### src/rtl/rs_issue_queue_if.sv
// Dispatch / CDB / issue bundle for one reservation station instance.
// The master drives dispatch, broadcast, flush and FU-ready; the slave is the station.
interface rs_issue_queue_if #(
  parameter int DEPTH         = 8,
  parameter int TAG_WIDTH     = 6,
  parameter int PAYLOAD_WIDTH = 64,
  parameter int CDB_PORTS     = 2
);
  localparam int CW = $clog2(DEPTH + 1);

  logic                           flush;
  logic                           disp_valid;
  logic                           disp_ready;
  logic [TAG_WIDTH-1:0]           disp_src1_tag;
  logic                           disp_src1_rdy;
  logic [TAG_WIDTH-1:0]           disp_src2_tag;
  logic                           disp_src2_rdy;
  logic [PAYLOAD_WIDTH-1:0]       disp_payload;
  logic [CDB_PORTS-1:0]           cdb_valid;
  logic [CDB_PORTS*TAG_WIDTH-1:0] cdb_tag;
  logic                           issue_valid;
  logic                           issue_ready;
  logic [PAYLOAD_WIDTH-1:0]       issue_payload;
  logic [TAG_WIDTH-1:0]           issue_src1_tag;
  logic [TAG_WIDTH-1:0]           issue_src2_tag;
  logic [CW-1:0]                  count;
  logic                           empty;

  modport master (
    output flush, disp_valid, disp_src1_tag, disp_src1_rdy, disp_src2_tag,
           disp_src2_rdy, disp_payload, cdb_valid, cdb_tag, issue_ready,
    input  disp_ready, issue_valid, issue_payload, issue_src1_tag,
           issue_src2_tag, count, empty
  );

  modport slave (
    input  flush, disp_valid, disp_src1_tag, disp_src1_rdy, disp_src2_tag,
           disp_src2_rdy, disp_payload, cdb_valid, cdb_tag, issue_ready,
    output disp_ready, issue_valid, issue_payload, issue_src1_tag,
           issue_src2_tag, count, empty
  );
endinterface

### src/rtl/rs_issue_queue.sv
// Out-of-order reservation station: age-matrix oldest-ready select, multi-port
// CDB wakeup with dispatch bypass, synchronous flush.
module rs_issue_queue #(
  parameter int DEPTH         = 8,
  parameter int TAG_WIDTH     = 6,
  parameter int PAYLOAD_WIDTH = 64,
  parameter int CDB_PORTS     = 2
) (
  input logic              clk,
  input logic              rst,
  rs_issue_queue_if.slave  bus
);
  localparam int IW = $clog2(DEPTH);
  localparam int CW = $clog2(DEPTH + 1);

  typedef logic [TAG_WIDTH-1:0] tag_t;

  logic [DEPTH-1:0]         valid_q, valid_d;
  logic [DEPTH-1:0]         s1_rdy_q, s1_rdy_d;
  logic [DEPTH-1:0]         s2_rdy_q, s2_rdy_d;
  tag_t                     s1_tag_q [DEPTH];
  tag_t                     s1_tag_d [DEPTH];
  tag_t                     s2_tag_q [DEPTH];
  tag_t                     s2_tag_d [DEPTH];
  logic [PAYLOAD_WIDTH-1:0] payload_q [DEPTH];
  logic [PAYLOAD_WIDTH-1:0] payload_d [DEPTH];
  logic [DEPTH-1:0]         older_q [DEPTH];
  logic [DEPTH-1:0]         older_d [DEPTH];
  logic [CW-1:0]            count_q, count_d;

  logic [DEPTH-1:0] elig;
  logic [IW-1:0]    sel_idx, free_idx;
  logic             issue_vld, accept, fire;

  function automatic logic cdb_hit(input tag_t tag,
                                   input logic [CDB_PORTS-1:0] vld,
                                   input logic [CDB_PORTS*TAG_WIDTH-1:0] tags);
    logic hit;
    hit = 1'b0;
    for (int k = 0; k < CDB_PORTS; k++)
      if (vld[k] && (tags[k*TAG_WIDTH +: TAG_WIDTH] == tag)) hit = 1'b1;
    return hit;
  endfunction

  // The age matrix is a strict order over valid entries, so at most one eligible
  // entry has no older eligible peer.
  always_comb begin
    elig     = valid_q & s1_rdy_q & s2_rdy_q;
    sel_idx  = '0;
    free_idx = '0;
    for (int i = 0; i < DEPTH; i++)
      if (elig[i] && ((older_q[i] & elig) == '0)) sel_idx = IW'(i);
    for (int i = DEPTH - 1; i >= 0; i--)
      if (!valid_q[i]) free_idx = IW'(i);
  end

  assign issue_vld = (|elig) && !bus.flush;
  assign fire      = issue_vld && bus.issue_ready;
  assign accept    = bus.disp_valid && bus.disp_ready && !bus.flush;

  assign bus.disp_ready     = (count_q < CW'(DEPTH));
  assign bus.issue_valid    = issue_vld;
  assign bus.issue_payload  = issue_vld ? payload_q[sel_idx] : '0;
  assign bus.issue_src1_tag = issue_vld ? s1_tag_q[sel_idx]  : '0;
  assign bus.issue_src2_tag = issue_vld ? s2_tag_q[sel_idx]  : '0;
  assign bus.count          = count_q;
  assign bus.empty          = (count_q == '0);

  always_comb begin
    valid_d   = valid_q;
    s1_rdy_d  = s1_rdy_q;
    s2_rdy_d  = s2_rdy_q;
    s1_tag_d  = s1_tag_q;
    s2_tag_d  = s2_tag_q;
    payload_d = payload_q;
    older_d   = older_q;
    count_d   = count_q;
    if (bus.flush) begin
      valid_d = '0;
      count_d = '0;
    end else begin
      for (int i = 0; i < DEPTH; i++) begin
        if (valid_q[i] && !s1_rdy_q[i] && cdb_hit(s1_tag_q[i], bus.cdb_valid, bus.cdb_tag))
          s1_rdy_d[i] = 1'b1;
        if (valid_q[i] && !s2_rdy_q[i] && cdb_hit(s2_tag_q[i], bus.cdb_valid, bus.cdb_tag))
          s2_rdy_d[i] = 1'b1;
      end
      if (fire) valid_d[sel_idx] = 1'b0;
      if (accept) begin
        valid_d[free_idx]   = 1'b1;
        s1_tag_d[free_idx]  = bus.disp_src1_tag;
        s2_tag_d[free_idx]  = bus.disp_src2_tag;
        s1_rdy_d[free_idx]  = bus.disp_src1_rdy ||
                              cdb_hit(bus.disp_src1_tag, bus.cdb_valid, bus.cdb_tag);
        s2_rdy_d[free_idx]  = bus.disp_src2_rdy ||
                              cdb_hit(bus.disp_src2_tag, bus.cdb_valid, bus.cdb_tag);
        payload_d[free_idx] = bus.disp_payload;
        for (int j = 0; j < DEPTH; j++) older_d[j][free_idx] = 1'b0;
        older_d[free_idx] = valid_q;
      end
      count_d = count_q + CW'(accept) - CW'(fire);
    end
  end

  always_ff @(posedge clk or negedge rst) begin
    if (!rst) begin
      valid_q  <= '0;
      s1_rdy_q <= '0;
      s2_rdy_q <= '0;
      older_q  <= '{default: '0};
      count_q  <= '0;
    end else begin
      valid_q  <= valid_d;
      s1_rdy_q <= s1_rdy_d;
      s2_rdy_q <= s2_rdy_d;
      older_q  <= older_d;
      count_q  <= count_d;
    end
  end

  // Tags and payload are qualified by valid, so they carry no reset.
  always_ff @(posedge clk) begin
    s1_tag_q  <= s1_tag_d;
    s2_tag_q  <= s2_tag_d;
    payload_q <= payload_d;
  end
endmodule
### src/flat_wrapper.sv
// flat-port wrapper written by rule: the top's interface ports become plain ports
module rs_issue_queue_flat 
#(
  parameter int DEPTH         = 8,
  parameter int TAG_WIDTH     = 6,
  parameter int PAYLOAD_WIDTH = 64,
  parameter int CDB_PORTS     = 2
)
  (clk, rst, bus_flush, bus_disp_valid, bus_disp_src1_tag, bus_disp_src1_rdy, bus_disp_src2_tag, bus_disp_src2_rdy, bus_disp_payload, bus_cdb_valid, bus_cdb_tag, bus_issue_ready, bus_disp_ready, bus_issue_valid, bus_issue_payload, bus_issue_src1_tag, bus_issue_src2_tag, bus_count, bus_empty);
  rs_issue_queue_if #(.DEPTH(DEPTH), .TAG_WIDTH(TAG_WIDTH), .PAYLOAD_WIDTH(PAYLOAD_WIDTH), .CDB_PORTS(CDB_PORTS)) bus_i ();
  input logic clk;
  input logic rst;
  input wire logic [$bits(bus_i.flush)-1:0] bus_flush;
  input wire logic [$bits(bus_i.disp_valid)-1:0] bus_disp_valid;
  input wire logic [$bits(bus_i.disp_src1_tag)-1:0] bus_disp_src1_tag;
  input wire logic [$bits(bus_i.disp_src1_rdy)-1:0] bus_disp_src1_rdy;
  input wire logic [$bits(bus_i.disp_src2_tag)-1:0] bus_disp_src2_tag;
  input wire logic [$bits(bus_i.disp_src2_rdy)-1:0] bus_disp_src2_rdy;
  input wire logic [$bits(bus_i.disp_payload)-1:0] bus_disp_payload;
  input wire logic [$bits(bus_i.cdb_valid)-1:0] bus_cdb_valid;
  input wire logic [$bits(bus_i.cdb_tag)-1:0] bus_cdb_tag;
  input wire logic [$bits(bus_i.issue_ready)-1:0] bus_issue_ready;
  output wire logic [$bits(bus_i.disp_ready)-1:0] bus_disp_ready;
  output wire logic [$bits(bus_i.issue_valid)-1:0] bus_issue_valid;
  output wire logic [$bits(bus_i.issue_payload)-1:0] bus_issue_payload;
  output wire logic [$bits(bus_i.issue_src1_tag)-1:0] bus_issue_src1_tag;
  output wire logic [$bits(bus_i.issue_src2_tag)-1:0] bus_issue_src2_tag;
  output wire logic [$bits(bus_i.count)-1:0] bus_count;
  output wire logic [$bits(bus_i.empty)-1:0] bus_empty;
  assign bus_i.flush = bus_flush;
  assign bus_i.disp_valid = bus_disp_valid;
  assign bus_i.disp_src1_tag = bus_disp_src1_tag;
  assign bus_i.disp_src1_rdy = bus_disp_src1_rdy;
  assign bus_i.disp_src2_tag = bus_disp_src2_tag;
  assign bus_i.disp_src2_rdy = bus_disp_src2_rdy;
  assign bus_i.disp_payload = bus_disp_payload;
  assign bus_i.cdb_valid = bus_cdb_valid;
  assign bus_i.cdb_tag = bus_cdb_tag;
  assign bus_i.issue_ready = bus_issue_ready;
  assign bus_disp_ready = bus_i.disp_ready;
  assign bus_issue_valid = bus_i.issue_valid;
  assign bus_issue_payload = bus_i.issue_payload;
  assign bus_issue_src1_tag = bus_i.issue_src1_tag;
  assign bus_issue_src2_tag = bus_i.issue_src2_tag;
  assign bus_count = bus_i.count;
  assign bus_empty = bus_i.empty;
  rs_issue_queue #(.DEPTH(DEPTH), .TAG_WIDTH(TAG_WIDTH), .PAYLOAD_WIDTH(PAYLOAD_WIDTH), .CDB_PORTS(CDB_PORTS)) u_core (.clk(clk), .rst(rst), .bus(bus_i));
endmodule
### config.mk
export PLATFORM = asap7
export DESIGN_NAME = rs_issue_queue_flat
export DESIGN_NICKNAME = d
export VERILOG_FILES = /design/src/rtl/rs_issue_queue_if.sv /design/src/rtl/rs_issue_queue.sv /design/src/flat_wrapper.sv
export SDC_FILE = /design/constraint.sdc
export NUM_CORES = 1
export LEC_CHECK = 0
export ABC_AREA = 1
export BUFFER_PORTS_ARGS = -buffer_cell BUFx3_ASAP7_75t_R
export CAP_MARGIN = 15
export CORE_MARGIN = 3
export CORE_UTILIZATION = 30
export CORNER = TC
export DETAILED_ROUTE_END_ITERATION = 7
export PLACE_DENSITY = 0.6
export SYNTH_ARGS = -nofsm -noshare
export SYNTH_HDL_FRONTEND = slang
export SYNTH_SLANG_ARGS = --single-unit
### constraint.sdc
# times in ps, capacitances in fF
create_clock -name clk -period 410 [get_ports clk]
set_input_delay 102.5 -clock clk [delete_from_list [all_inputs] [get_ports clk]]
set_output_delay 102.5 -clock clk [all_outputs]
set_load 0.5 [all_outputs]
## Yosys cells after proc, flatten, opt, wreduce, memory -nomap -nowiden

Index checks and enable logic that the tools add are counted.

- Word-level logic and storage cells: 355
- Bits in registers: 700
- Input bits: 97
- Output and inout bits: 83

- Equality and inequality tests: 36
- Mux-type cells: 138
- Reductions and logical operators: 111
- Bitwise gates (word level): 24
- $add $sub $neg: 2
- Order comparisons: 8

Operators with widths:

| operator | number |
|---|---|
| $bwmux W512 | 1 |
| $mux W64 | 4 |
| $eq A6 B6 Y1 | 36 |
| $bmux W64 S3 | 1 |
| $demux W64 S3 | 1 |
| $and A8 B8 Y8 | 18 |
| $bwmux W48 | 2 |
| $mux W1 | 91 |
| $logic_and A1 B1 Y1 | 82 |
| $bwmux W64 | 1 |
| $logic_not A8 Y1 | 7 |
| $mux W8 | 7 |
| $mux W6 | 7 |
| $bmux W6 S3 | 2 |
| $mux W3 | 12 |
| $demux W8 S3 | 1 |
| $demux W6 S3 | 1 |
| $logic_not A1 Y1 | 17 |
| $bwmux W8 | 2 |
| $not A8 Y8 | 2 |
| $ge A4 B4 Y1 const B | 2 |
| $lt A3 B4 Y1 const B | 2 |
| $not A3 Y4 | 2 |
| $or A8 B8 Y8 | 1 |
| other kinds (13) | 17 |

## Longest topological paths before layout

Gate-level depths: netlist of run 1.

- Depth in word-level cells: 23
- Gate-level depth with buffers: 16
- Mapped depth without buffers: 14

## Worst setup path before layout of run 1

No wires, ideal clock.

- Path type: flip-flop to output port
- From: reg u_core.valid_q[0]
- To: out bus_issue_payload[15]
- Stages on the path, launching flop included: 15
- Buffers on the path: 3
- Path slack: -50.8 ps
- Data required time: 307.5 ps
- Arrival: 358.3 ps
- Cell sequence: DFFASRHQNx1 -> NOR3x2 -> INVx2 -> OAI22x1 -> NOR2x1 -> NAND2x1 -> INVx1 -> OAI21x1 -> BUFx3 -> BUFx6f -> BUFx3 -> NAND3x1 -> AOI21x1 -> OAI21x1 -> AOI21x1

- Longest elaborated chain between the ends: 17
- Elaborated cells on any way between the ends: 37
- Classes of those cells: mux (11); bitwise (10); reduce/logical (16)

RTL lines:

| what | RTL line | RTL |
|---|---|---|
| start: declaration | rs_issue_queue.sv:18 | `logic [DEPTH-1:0] valid_q, valid_d;` |
| start signal: assignment | rs_issue_queue.sv:113 | `valid_q <= valid_d;` |
| $and A8 B8 Y8 (*) (2 in series) | rs_issue_queue.sv:48 | `elig = valid_q & s1_rdy_q & s2_rdy_q;` |
| $and A8 B8 Y8 | rs_issue_queue.sv:52 | `if (elig[i] && ((older_q[i] & elig) == '0)) sel_idx = IW'(i);` |
| $logic_not A8 Y1 | rs_issue_queue.sv:52 |  |
| $logic_and A1 B1 Y1 | rs_issue_queue.sv:52 |  |
| $mux W1 | rs_issue_queue.sv:52 |  |
| $mux W2 (2 in series) | rs_issue_queue.sv:52 |  |
| $mux W3 (4 in series) | rs_issue_queue.sv:52 |  |
| $not A3 Y4 (not written as such) | rs_issue_queue.sv:63 | `assign bus.issue_payload = issue_vld ? payload_q[sel_idx] : '0;` |
| $bmux W64 S3 | rs_issue_queue.sv:63 |  |
| $mux W64 (not written as such) (2 in series) | rs_issue_queue.sv:63 |  |
| $mux W64 (*) | rs_issue_queue.sv:63 |  |
| end: declaration | flat_wrapper.sv:25 | `output wire logic [$bits(bus_i.issue_payload)-1:0] bus_issue_payload;` |

Every way passes the cells marked *; elsewhere a longest branch is shown, timed or not. The select of a mux whose other input is x is not followed.

## Worst setup path in the final report of run 1

- From: reg u_core.s1_rdy_q[4]
- To: out bus_issue_payload[8]

- Longest elaborated chain between the ends: 17
- Elaborated cells on any way between the ends: 37
- Classes of those cells: mux (11); bitwise (10); reduce/logical (16)

RTL lines:

| what | RTL line | RTL |
|---|---|---|
| start: declaration | rs_issue_queue.sv:19 | `logic [DEPTH-1:0] s1_rdy_q, s1_rdy_d;` |
| start signal: assignment | rs_issue_queue.sv:114 | `s1_rdy_q <= s1_rdy_d;` |
| $and A8 B8 Y8 (*) (2 in series) | rs_issue_queue.sv:48 |  |
| $and A8 B8 Y8 | rs_issue_queue.sv:52 |  |
| $logic_not A8 Y1 | rs_issue_queue.sv:52 |  |
| $logic_and A1 B1 Y1 | rs_issue_queue.sv:52 |  |
| $mux W1 | rs_issue_queue.sv:52 |  |
| $mux W2 (2 in series) | rs_issue_queue.sv:52 |  |
| $mux W3 (4 in series) | rs_issue_queue.sv:52 |  |
| $not A3 Y4 (not written as such) | rs_issue_queue.sv:63 |  |
| $bmux W64 S3 | rs_issue_queue.sv:63 |  |
| $mux W64 (not written as such) (2 in series) | rs_issue_queue.sv:63 |  |
| $mux W64 (*) | rs_issue_queue.sv:63 |  |

Marks and branches as above.

==> results of run 1 <==
[worst max path at each step]
| stage | to | slack, ps |
|---|---|---|
| 2_1_floorplan | bus_issue_src2_tag[0] | -45 |
| 3_3_place_gp | bus_issue_src2_tag[2] | -111 |
| 3_5_place_dp | bus_issue_payload[45] | -113 |
| 4_1_cts | bus_issue_payload[47] | -214 |
| 5_1_grt | bus_issue_payload[8] | -244 |
| 6_report | bus_issue_payload[8] | -217 |
[power groups by stage]
stage	Sequential [mW]	Clock, mW	Combinational (mW)
after floorplan	2.70	0	1.21
after global placement	2.73	0	1.45
after detailed placement	2.73	0	1.46
after CTS	2.66	1.92	1.49
after global routing	2.67	1.99	1.58
final	2.66	1.91	1.50
[per-layer routing]
metal	GRT usage, %	part of all wire [%]	up-vias
M1	-	-	16500
M2	18.9	40	25400
M3	14.9	46	2808
M4	2.23	11	239
M5	1.69	3.1	0
M6	0	0	0
M7	0	0	-
[critical path, stage by stage (launching register included)]
cell         delay, ps
DFFASRHQNx1         66
BUFx6f              24
NOR3x2              21
AO22x2              35
NOR2x1              16
NAND2x1             14
AO21x2              36
BUFx12f             25
BUFx24              29
NAND3x1             49
AOI21x1             17
OAI21x1             17
AOI21x1             17
BUFx3               22
[state kept, by name, summed over array words and instances, names as in the netlist]
register / cells
u_core.s2_rdy_q: 8
u_core.s1_tag_q: 48
u_core.s2_tag_q: 48
u_core.older_q: 56
u_core.valid_q: 8
u_core.bus.count: 4
u_core.payload_q: 512
u_core.s1_rdy_q: 8
[final cells by class]
type	instances	area (µm²)	share of cell area (%)
tie cells	84	3.67	0.526
repair buffers	634	82.0	11.7
well taps	413	12.0	1.72
multi-input cells	3007	337	48.2
clock inverters	15	2.29	0.328
flip-flops and latches	692	209	29.9
repair inverters	3	0.729	0.104
clock buffers	61	20.2	2.89
inverters	713	32.1	4.60
[cell usage in the layout (no fill, tap or decap), types with 129 or more instances in the layout]
cell / Yosys / layout
AO21x1: 709 / 708
BUFx3: 126 / 390
OAI21x1: 491 / 491
INVx1: 700 / 693
AND3x1: 326 / 323
NAND3x1: 303 / 243
BUFx6f: 28 / 129
NOR2x1: 368 / 364
AOI21x1: 399 / 399
DFFHQNx1: 608 / 608
[per-stage QoR]
stage          cell area [µm²]  std cells  util (%)  hold WS, ps
2_1_floorplan              614       4912         -         56.5
3_3_place_gp               646       5468      32.4         62.1
3_5_place_dp               646       5468      32.4         60.6
4_1_cts                    686       5587      34.4         2.14
5_1_grt                    699       5622      35.0         8.12
6_report                   699       5622      35.0         15.2
[repair_timing]
action | 4_1_cts | 5_1_grt
setup buffers | 17 | 23
gates cloned | 27 | 16
endpoints found under the hold margin | 0 | 0
endpoints found under the setup margin | 80 | 303
resized for setup | 191 | 124
pin swaps | 64 | 75
[cell families after synthesis]
logic type / Yosys count / synth area share [%]
xor+xnor: 113 / 3.00
other cells: 1 / 0.00725
compound gates: 1717 / 30.1
buf+inv: 1129 / 11.0
fa+ha+maj: 1 / 0.0338
simple gates: 1176 / 21.2
flops: 692 / 34.6
==> results.toml, run 1 <==
[layout]
diodes = 0
fillers = 8928
area_growth_pct = 15.7
drive_gt1_share_pct = 18.7
fin_nets = 5275

[place]
io_buffers = 179
place.gp.congestion = 0.590
place_hpwl_mm = 11.7
place_ws_ps = -113

[synth]
synth_common_cells = "AO21x1, INVx1, DFFHQNx1"
synthDominantCellAreaShare_pct = 29.4
synth_area_um2 = 604
synth_cell_type_count = 43
synth_most_common_cell = "AO21x1"
synthArstFlopShare_pct = 12.1
synthFlopType = "DFFHQNx1"
yosys_warnings = 1
syn_avg_cell_area_um2 = 0.125
synth_top_area_cell = "DFFHQNx1"
synthCells = 4829
synth.area.top_cells = "DFFHQNx1, AO21x1, OAI21x1, NAND3x1, AOI21x1"
seq_area_frac_synth_pct = 34.6
ys_seq_elements = 692

[global_route]
overflow = 0
grt_max_degree = 77
grt_usage_pct = 7.77
grt_pass1_wl_mm = 25.0
grt_pass1_vias = 38900

[power_and_ir_drop]
p_seq_share_pct = 43.8
p_sw_share_pct = 29.7
p_total_mw = 6.07
peakVddDrop_mv = 3.33
switching_power_mw = 1.80
p_leak_nw = 736
p_int_mw = 4.27
power_frac_comb_pct = 24.7
p_per_area_nw_per_um2 = 8690
clockPowerShare_pct = 31.5

[sta]
finalSetupViolCount = 90
min_period_ps = 627
fmax_mhz = 1590
rsz0062_at_grt = "true"
slew_headroom_pct = 32.7
hold_violations = 0
tns_ps = -15319
worst_slack_ps = -217
slew_viol_final = 0
fin_worst_skew_ps = 12.5
max_slew.worst_pin.slew_ps = 215
finalCritPeriodShare_pct = 153

[critical_path]
cp.required_ps = 308
rr_endpoint = "u_core.bus.count[2]"
start_kind = "flop"
setup.worst_path.end_class = "output port"
worstPathMaxFanout = 46
worst_r2r_startpoint = "u_core.valid_q[4]"
rrSetupSlack_ps = -30
r2r_cells = 16
startpoint = "u_core.s1_rdy_q[4]"
path_class = "reg -> out"
worstPathArrival_ps = 524

[status]
status = "finished with violations"
violations = "setup timing"

[routing]
dr.pass1.iters = 6
drt_iter0_drc = 790
wl_m4_mm = 1.99
vias = 45000
m2_length_mm = 6.97
drc = 0
route.m3.wl_mm = 8.02
avgViaCountPerCell = 8.00
routedWlPerCell_um = 3.12
ant_nets = 0
wl_mm = 17.5

[die]
die_height_um = 50.9
initial_utilization_pct = 30.2
fp.dieArea_um2 = 2590
core_um2 = 2000
die_w_um = 50.9
io_pins = 180
rows = 165

[worst_hold_path]
hold_path_class = "in -> async"

[flow_run]
cap_violations = 0

[clock_tree]
numCtsBuffers = 42
ctsHoldBuffers = 0
clock_latency_ps = 96
cts-root-buf = "BUFx16f"
htreeDepth = 2
clockBufferDepth = 3
cts_tree = "done"
cts.sinks = 692
clk_transition_reported_paths_ps = 17
Power figures use the tool's default switching activity.
==> run 2, diff against run 1 <==
Settings changed: ABC_AREA 1 to unset, PLACE_DENSITY 0.6 to 0.61.
==> results.toml, run 2 <==
[place]
io_buffers = 179
dpl_cell_area_um2 = 584
place.gp.congestion = 0.595
place_hpwl_mm = 10.3

[synth]
synth_area_um2 = 540
synthFlopType = "DFFHQNx1"
synth_cell_type_count = 40
syn_avg_cell_area_um2 = 0.143
ys_seq_elements = 692
synth_top_area_cell = "DFFHQNx1"
synthArstFlopShare_pct = 12.1
yosys_warnings = 1
synth_most_common_cell = "DFFHQNx1"
synth.area.top_cells = "DFFHQNx1, NOR2x1, AO21x1, OA31x2, DFFASRHQNx1"
synth_common_cells = "DFFHQNx1, NOR2x1, AO21x1"
synthCells = 3763
seq_area_frac_synth_pct = 38.8
synthDominantCellAreaShare_pct = 32.9

[critical_path]
worst_r2r_startpoint = "u_core.s1_rdy_q[2]"
worstPathMaxFanout = 20
worstPathArrival_ps = 532
start_kind = "flop"
path_class = "reg -> out"
rr_endpoint = "u_core.bus.count[2]"
setup.worst_path.end_class = "output port"
r2r_cells = 12
rrSetupSlack_ps = -21
cp.required_ps = 308

[sta]
rsz0062_at_grt = "true"
worst_slack_ps = -225
slew_viol_final = 0
max_slew.worst_pin.slew_ps = 205
hold_violations = 0
fin_worst_skew_ps = 13.8
finalCritPeriodShare_pct = 155
tns_ps = -16331
min_period_ps = 635
fmax_mhz = 1580
finalSetupViolCount = 78
slew_headroom_pct = 36.0

[routing]
m2_length_mm = 6.00
routedWlPerCell_um = 3.39
ant_nets = 0
drt_iter0_drc = 1003
vias = 38900
top_layer = "M7"
wl_mm = 15.3
drc = 0
dr.pass1.iters = 7
avgViaCountPerCell = 8.59
route.m3.wl_mm = 7.08
wl_m4_mm = 1.72

[layout]
area_growth_pct = 14.6
final_common_cell = "DFFHQNx1"
largest_reg_flops = 512
multi_input_area_um2 = 300
diodes = 0
top_regs = "u_core.payload_q x512, u_core.older_q x56"
drive_gt1_share_pct = 36.8
fillers = 7753
fin_nets = 4204
final_cell_mix = "DFFHQNx1, NOR2x1, AO21x1, BUFx3, OA21x2"
top_register = "u_core.payload_q"
final-seq-area_um2 = 209
finalInstanceArea_um2 = 619
fin_util_pct = 34.7

[clock_tree]
clock_latency_ps = 105
cts_tree = "done"
cts-root-buf = "BUFx8"
clk_transition_reported_paths_ps = 18
clockBufferDepth = 3
numCtsBuffers = 42
htreeDepth = 2
cts.sinks = 692

[die]
fp.dieArea_um2 = 2340
io_pins = 180
initial_utilization_pct = 30.2
rows = 156
die_w_um = 48.4
core_um2 = 1790
die_height_um = 48.4

[global_route]
grt_usage_pct = 7.29
grt_pass1_vias = 33100
grt_pass1_wl_mm = 21.3
overflow = 0
grt_max_degree = 67

[worst_hold_path]
hold_path_class = "in -> async"

[status]
status = "finished with violations"
violations = "setup timing"

[power_and_ir_drop]
p_per_area_nw_per_um2 = 8410
p_leak_nw = 635
peakVddDrop_mv = 4.95

[flow_run]
cap_violations = 0
-- run 2: cell types whose count changed in the layout (fill, tap and decap cells not counted), moves of 73 or more --
| cell | previous run | this run |
|---|---|---|
| AO221x1 | 17 | 152 |
| OAI21x1 | 491 | 44 |
| XOR2x2 | 21 | 189 |
| OA21x2 | 14 | 241 |
| AOI21x1 | 399 | 15 |
| NOR2x1 | 364 | 552 |
| AND3x1 | 323 | 160 |
| OA211x2 | 4 | 169 |
| OA31x2 | 0 | 152 |
| AOI221x1 | 0 | 76 |
| AO21x1 | 708 | 547 |
| AND4x1 | 7 | 80 |
| INVx1 | 693 | 27 |
| NAND3x1 | 243 | 3 |
-- run 2: metrics by stage --
step / std cells / power, mW / hold WS [ps] / setup slack [ps]
3_3_place_gp: 4387 / 3.60 / 59.0 / -114
4_1_cts: 4489 / 5.19 / 9.19 / -227
5_1_grt: 4528 / 5.33 / 13.7 / -242
2_1_floorplan: 3846 / 3.38 / 54.5 / -63.4
6_report: 4528 / 5.21 / 22.6 / -225
3_5_place_dp: 4387 / 3.60 / 59.0 / -112
-- run 2: kinds of logic (layout without fill, tap and decap cells) --
| family | after synthesis | after routing | synth area share (%) |
|---|---|---|---|
| xor gates and xnor gates | 218 | 218 | 6.48 |
| and+or+nand+nor | 988 | 988 | 16.5 |
| other | 1 | 84 | 0.00810 |
| AOI/OAI and AO/OA | 1432 | 1432 | 32.5 |
| adders and majority gates | 1 | 1 | 0.0378 |
| buffers and inverters | 431 | 722 | 5.74 |
| DFF | 692 | 692 | 38.8 |
-- run 2: worst max path at each step --
| stage | to | slack [ps] | from |
|---|---|---|---|
| after floorplan | bus_issue_src1_tag[5] | -63 | u_core.valid_q[1] |
| after global placement | bus_issue_src1_tag[5] | -114 | u_core.valid_q[6] |
| after detailed placement | bus_issue_payload[36] | -112 | u_core.valid_q[5] |
| after CTS | bus_issue_src1_tag[5] | -227 | u_core.valid_q[4] |
| after global routing | bus_issue_payload[36] | -242 | u_core.valid_q[1] |
| final | bus_issue_payload[36] | -225 | u_core.valid_q[5] |
-- run 2: per-layer routing --
layer	track usage (%)	vias to the layer above
M5	1.75	6
M1	-	14200
M2	17.2	22200
M7	0.00236	-
M4	2.34	238
M6	0.00261	2
M3	14.2	2287
-- run 2: power by group --
| group | total (mW) | internal (mW) | switching [mW] |
|---|---|---|---|
| Combinational | 1.07 | 0.664 | 0.407 |
| Sequential | 2.52 | 2.33 | 0.193 |
| Clock | 1.61 | 0.852 | 0.760 |
-- run 2: area by class of cell --
type                    instances  share of cell area (%)
well taps                     391                    1.84
clock buffers                  64                    2.66
tie cells                      84                   0.594
multi-input cells            2639                    48.5
clock inverters                11                   0.285
repair buffers                619                    12.1
flip-flops and latches        692                    33.8
inverters                      28                   0.203
-- run 2: repair_timing --
action	CTS	global route
cloned	8	25
pin swaps	28	30
hold buffers	2	0
setup buffers	19	14
hold endpoints to repair	4	0
endpoints found under the setup margin	78	146
resized for setup	72	97
-- run 2: critical path: stages, from the launching register on --
cell and delay (ps):
DFFASRHQNx1 70, OR3x2 52, AOI211x1 24, AND3x2 46
OAI21x1 26, BUFx10 38, BUFx12f 36, OA211x2 33
AO221x1 33, AOI221x1 26, BUFx3 24
==> run 3, diff against run 2 <==
Settings changed: PLACE_DENSITY 0.61 to unset.
==> results.toml, run 3 (synthesized netlist as in run 2, its figures left out) <==
[status]
status = "finished with violations"
violations = "setup timing"

[layout]
top_regs = "u_core.payload_q x512, u_core.older_q x56"
multi_input_area_um2 = 301
drive_gt1_share_pct = 37.6
fin_nets = 4244
final_common_cell = "DFFHQNx1"
fillers = 7820
final_cell_mix = "DFFHQNx1, NOR2x1, AO21x1, BUFx3, OA21x2"
largest_reg_flops = 512
diodes = 0
top_register = "u_core.payload_q"
final-seq-area_um2 = 209
finalInstanceArea_um2 = 625
area_growth_pct = 15.8

[die]
io_pins = 180
initial_utilization_pct = 30.2
die_height_um = 48.4
core_um2 = 1790
fp.dieArea_um2 = 2340
die_w_um = 48.4
rows = 156

[routing]
wl_m4_mm = 1.67
avgViaCountPerCell = 8.57
wl_mm = 15.5
drc = 0
routedWlPerCell_um = 3.40
dr.pass1.iters = 6
drt_iter0_drc = 1042
ant_nets = 0
vias = 39200
m2_length_mm = 6.34
route.m3.wl_mm = 7.08

[power_and_ir_drop]
p_per_area_nw_per_um2 = 8310
p_total_mw = 5.19
peakVddDrop_mv = 4.11
p_leak_nw = 653

[critical_path]
cp_num_buf_inv = 4
cp_num_cells = 11
slowest_stage = "DFFASRHQNx1"
crit_path_frequent_cell = "BUFx3"
r2r_cells = 13
rrSetupSlack_ps = -36
worstPathArrival_ps = 536
rr_endpoint = "u_core.bus.count[2]"
crit_family = "compound AO/OA/AOI/OAI gates"
slowest_delay_ps = 63
crit_chain = "BUFx3 > NOR3x1 > AOI211x1 > AND3x4 > AO211x2 > AO21x2 > BUFx6f > BUFx12f > AO221x1 > AOI221x1 > BUFx3"
path_class = "reg -> out"
worstPathMaxFanout = 20
cp.required_ps = 308
worst_r2r_startpoint = "u_core.valid_q[2]"
setup.worst_path.end_class = "output port"
start_kind = "flop"

[clock_tree]
clockBufferDepth = 3
clk_transition_reported_paths_ps = 21
cts.sinks = 692
cts_tree = "done"
numCtsBuffers = 42
clock_latency_ps = 107
htreeDepth = 2
cts-root-buf = "BUFx8"

[global_route]
overflow = 0
grt_pass1_wl_mm = 21.7
grt_pass1_vias = 33600
grt_max_degree = 53
grt_usage_pct = 7.46

[place]
place_ws_ps = -118
place.gp.congestion = 0.585
place_hpwl_mm = 10.2
io_buffers = 179
dpl_cell_area_um2 = 585

[sta]
rsz0062_at_grt = "true"
fmax_mhz = 1570
finalSetupViolCount = 79
min_period_ps = 639
slew_headroom_pct = 47.9
max_slew.worst_pin.slew_ps = 167
hold_violations = 0
fin_worst_skew_ps = 14.1
finalCritPeriodShare_pct = 156
worst_slack_ps = -229
slew_viol_final = 0

[flow_run]
cap_violations = 0

[worst_hold_path]
hold_path_class = "in -> reg"
hp-start = "bus_disp_payload[21]"
min_path_cells = 2
worstHoldEndpoint = "u_core.payload_q[85]"
[run 3: cell count changes in the layout (fill, tap and decap cells not counted), moves of 5 or more]
cell	change
BUFx4f	+8
BUFx12f	+9
BUFx4	-5
BUFx10	+6
BUFx3	+25
BUFx2	-6
[run 3: metrics by stage]
| stage | util (%) | instances | setup TNS (ps) | hold WS [ps] |
|---|---|---|---|---|
| finish | 35.0 | 4569 | -16397 | 22.4 |
| global route | 35.0 | 4569 | -18066 | 12.6 |
| CTS | 34.5 | 4529 | -16560 | 9.18 |
| detailed placement | 32.8 | 4397 | -7779 | 57.4 |
| global placement | 32.8 | 4397 | -7667 | 57.1 |
| floorplan | - | 3846 | -4755 | 54.5 |
[run 3: worst max-delay path by stage]
stage                                  from                     to  slack (ps)
after detailed placement  u_core.valid_q[5]  bus_issue_payload[15]        -118
after CTS                 u_core.valid_q[1]   bus_issue_payload[6]        -226
after floorplan           u_core.valid_q[1]  bus_issue_src1_tag[5]         -63
after global placement    u_core.valid_q[1]  bus_issue_payload[15]        -116
after global routing      u_core.valid_q[5]  bus_issue_src2_tag[1]        -247
final                     u_core.valid_q[6]  bus_issue_src1_tag[5]        -229
[run 3: area by class of cell]
cell class	count	share of cell area [%]
clock buffer	56	2.50
clock inverter	20	0.443
inverter	28	0.203
multi-input combinational	2639	48.2
sequential	692	33.5
tap	391	1.82
tie	84	0.588
timing repair buffer	659	12.8
[run 3: repair_timing]
item | CTS | global route
hold buffers | 2 | 0
setup endpoints to repair | 78 | 107
hold endpoints to repair | 5 | 0
gates resized for setup | 131 | 99
setup buffers | 27 | 29
pin swaps | 34 | 39
cloned | 27 | 14
[run 3: power by group]
group	internal (mW)	switching [mW]	leakage, nW	total [mW]
Combinational	0.654	0.407	479	1.06
Clock	0.829	0.782	26.7	1.61
Sequential	2.33	0.193	147	2.52
[run 3: routing by layer]
layer,share of wire [%],GRT usage (%),up-vias
M1,-,-,14300
M5,2.7,1.49,0
M4,11,2.01,192
M6,0,0,0
M3,46,14.3,2351
M7,0,0,-
M2,41,18.4,22400
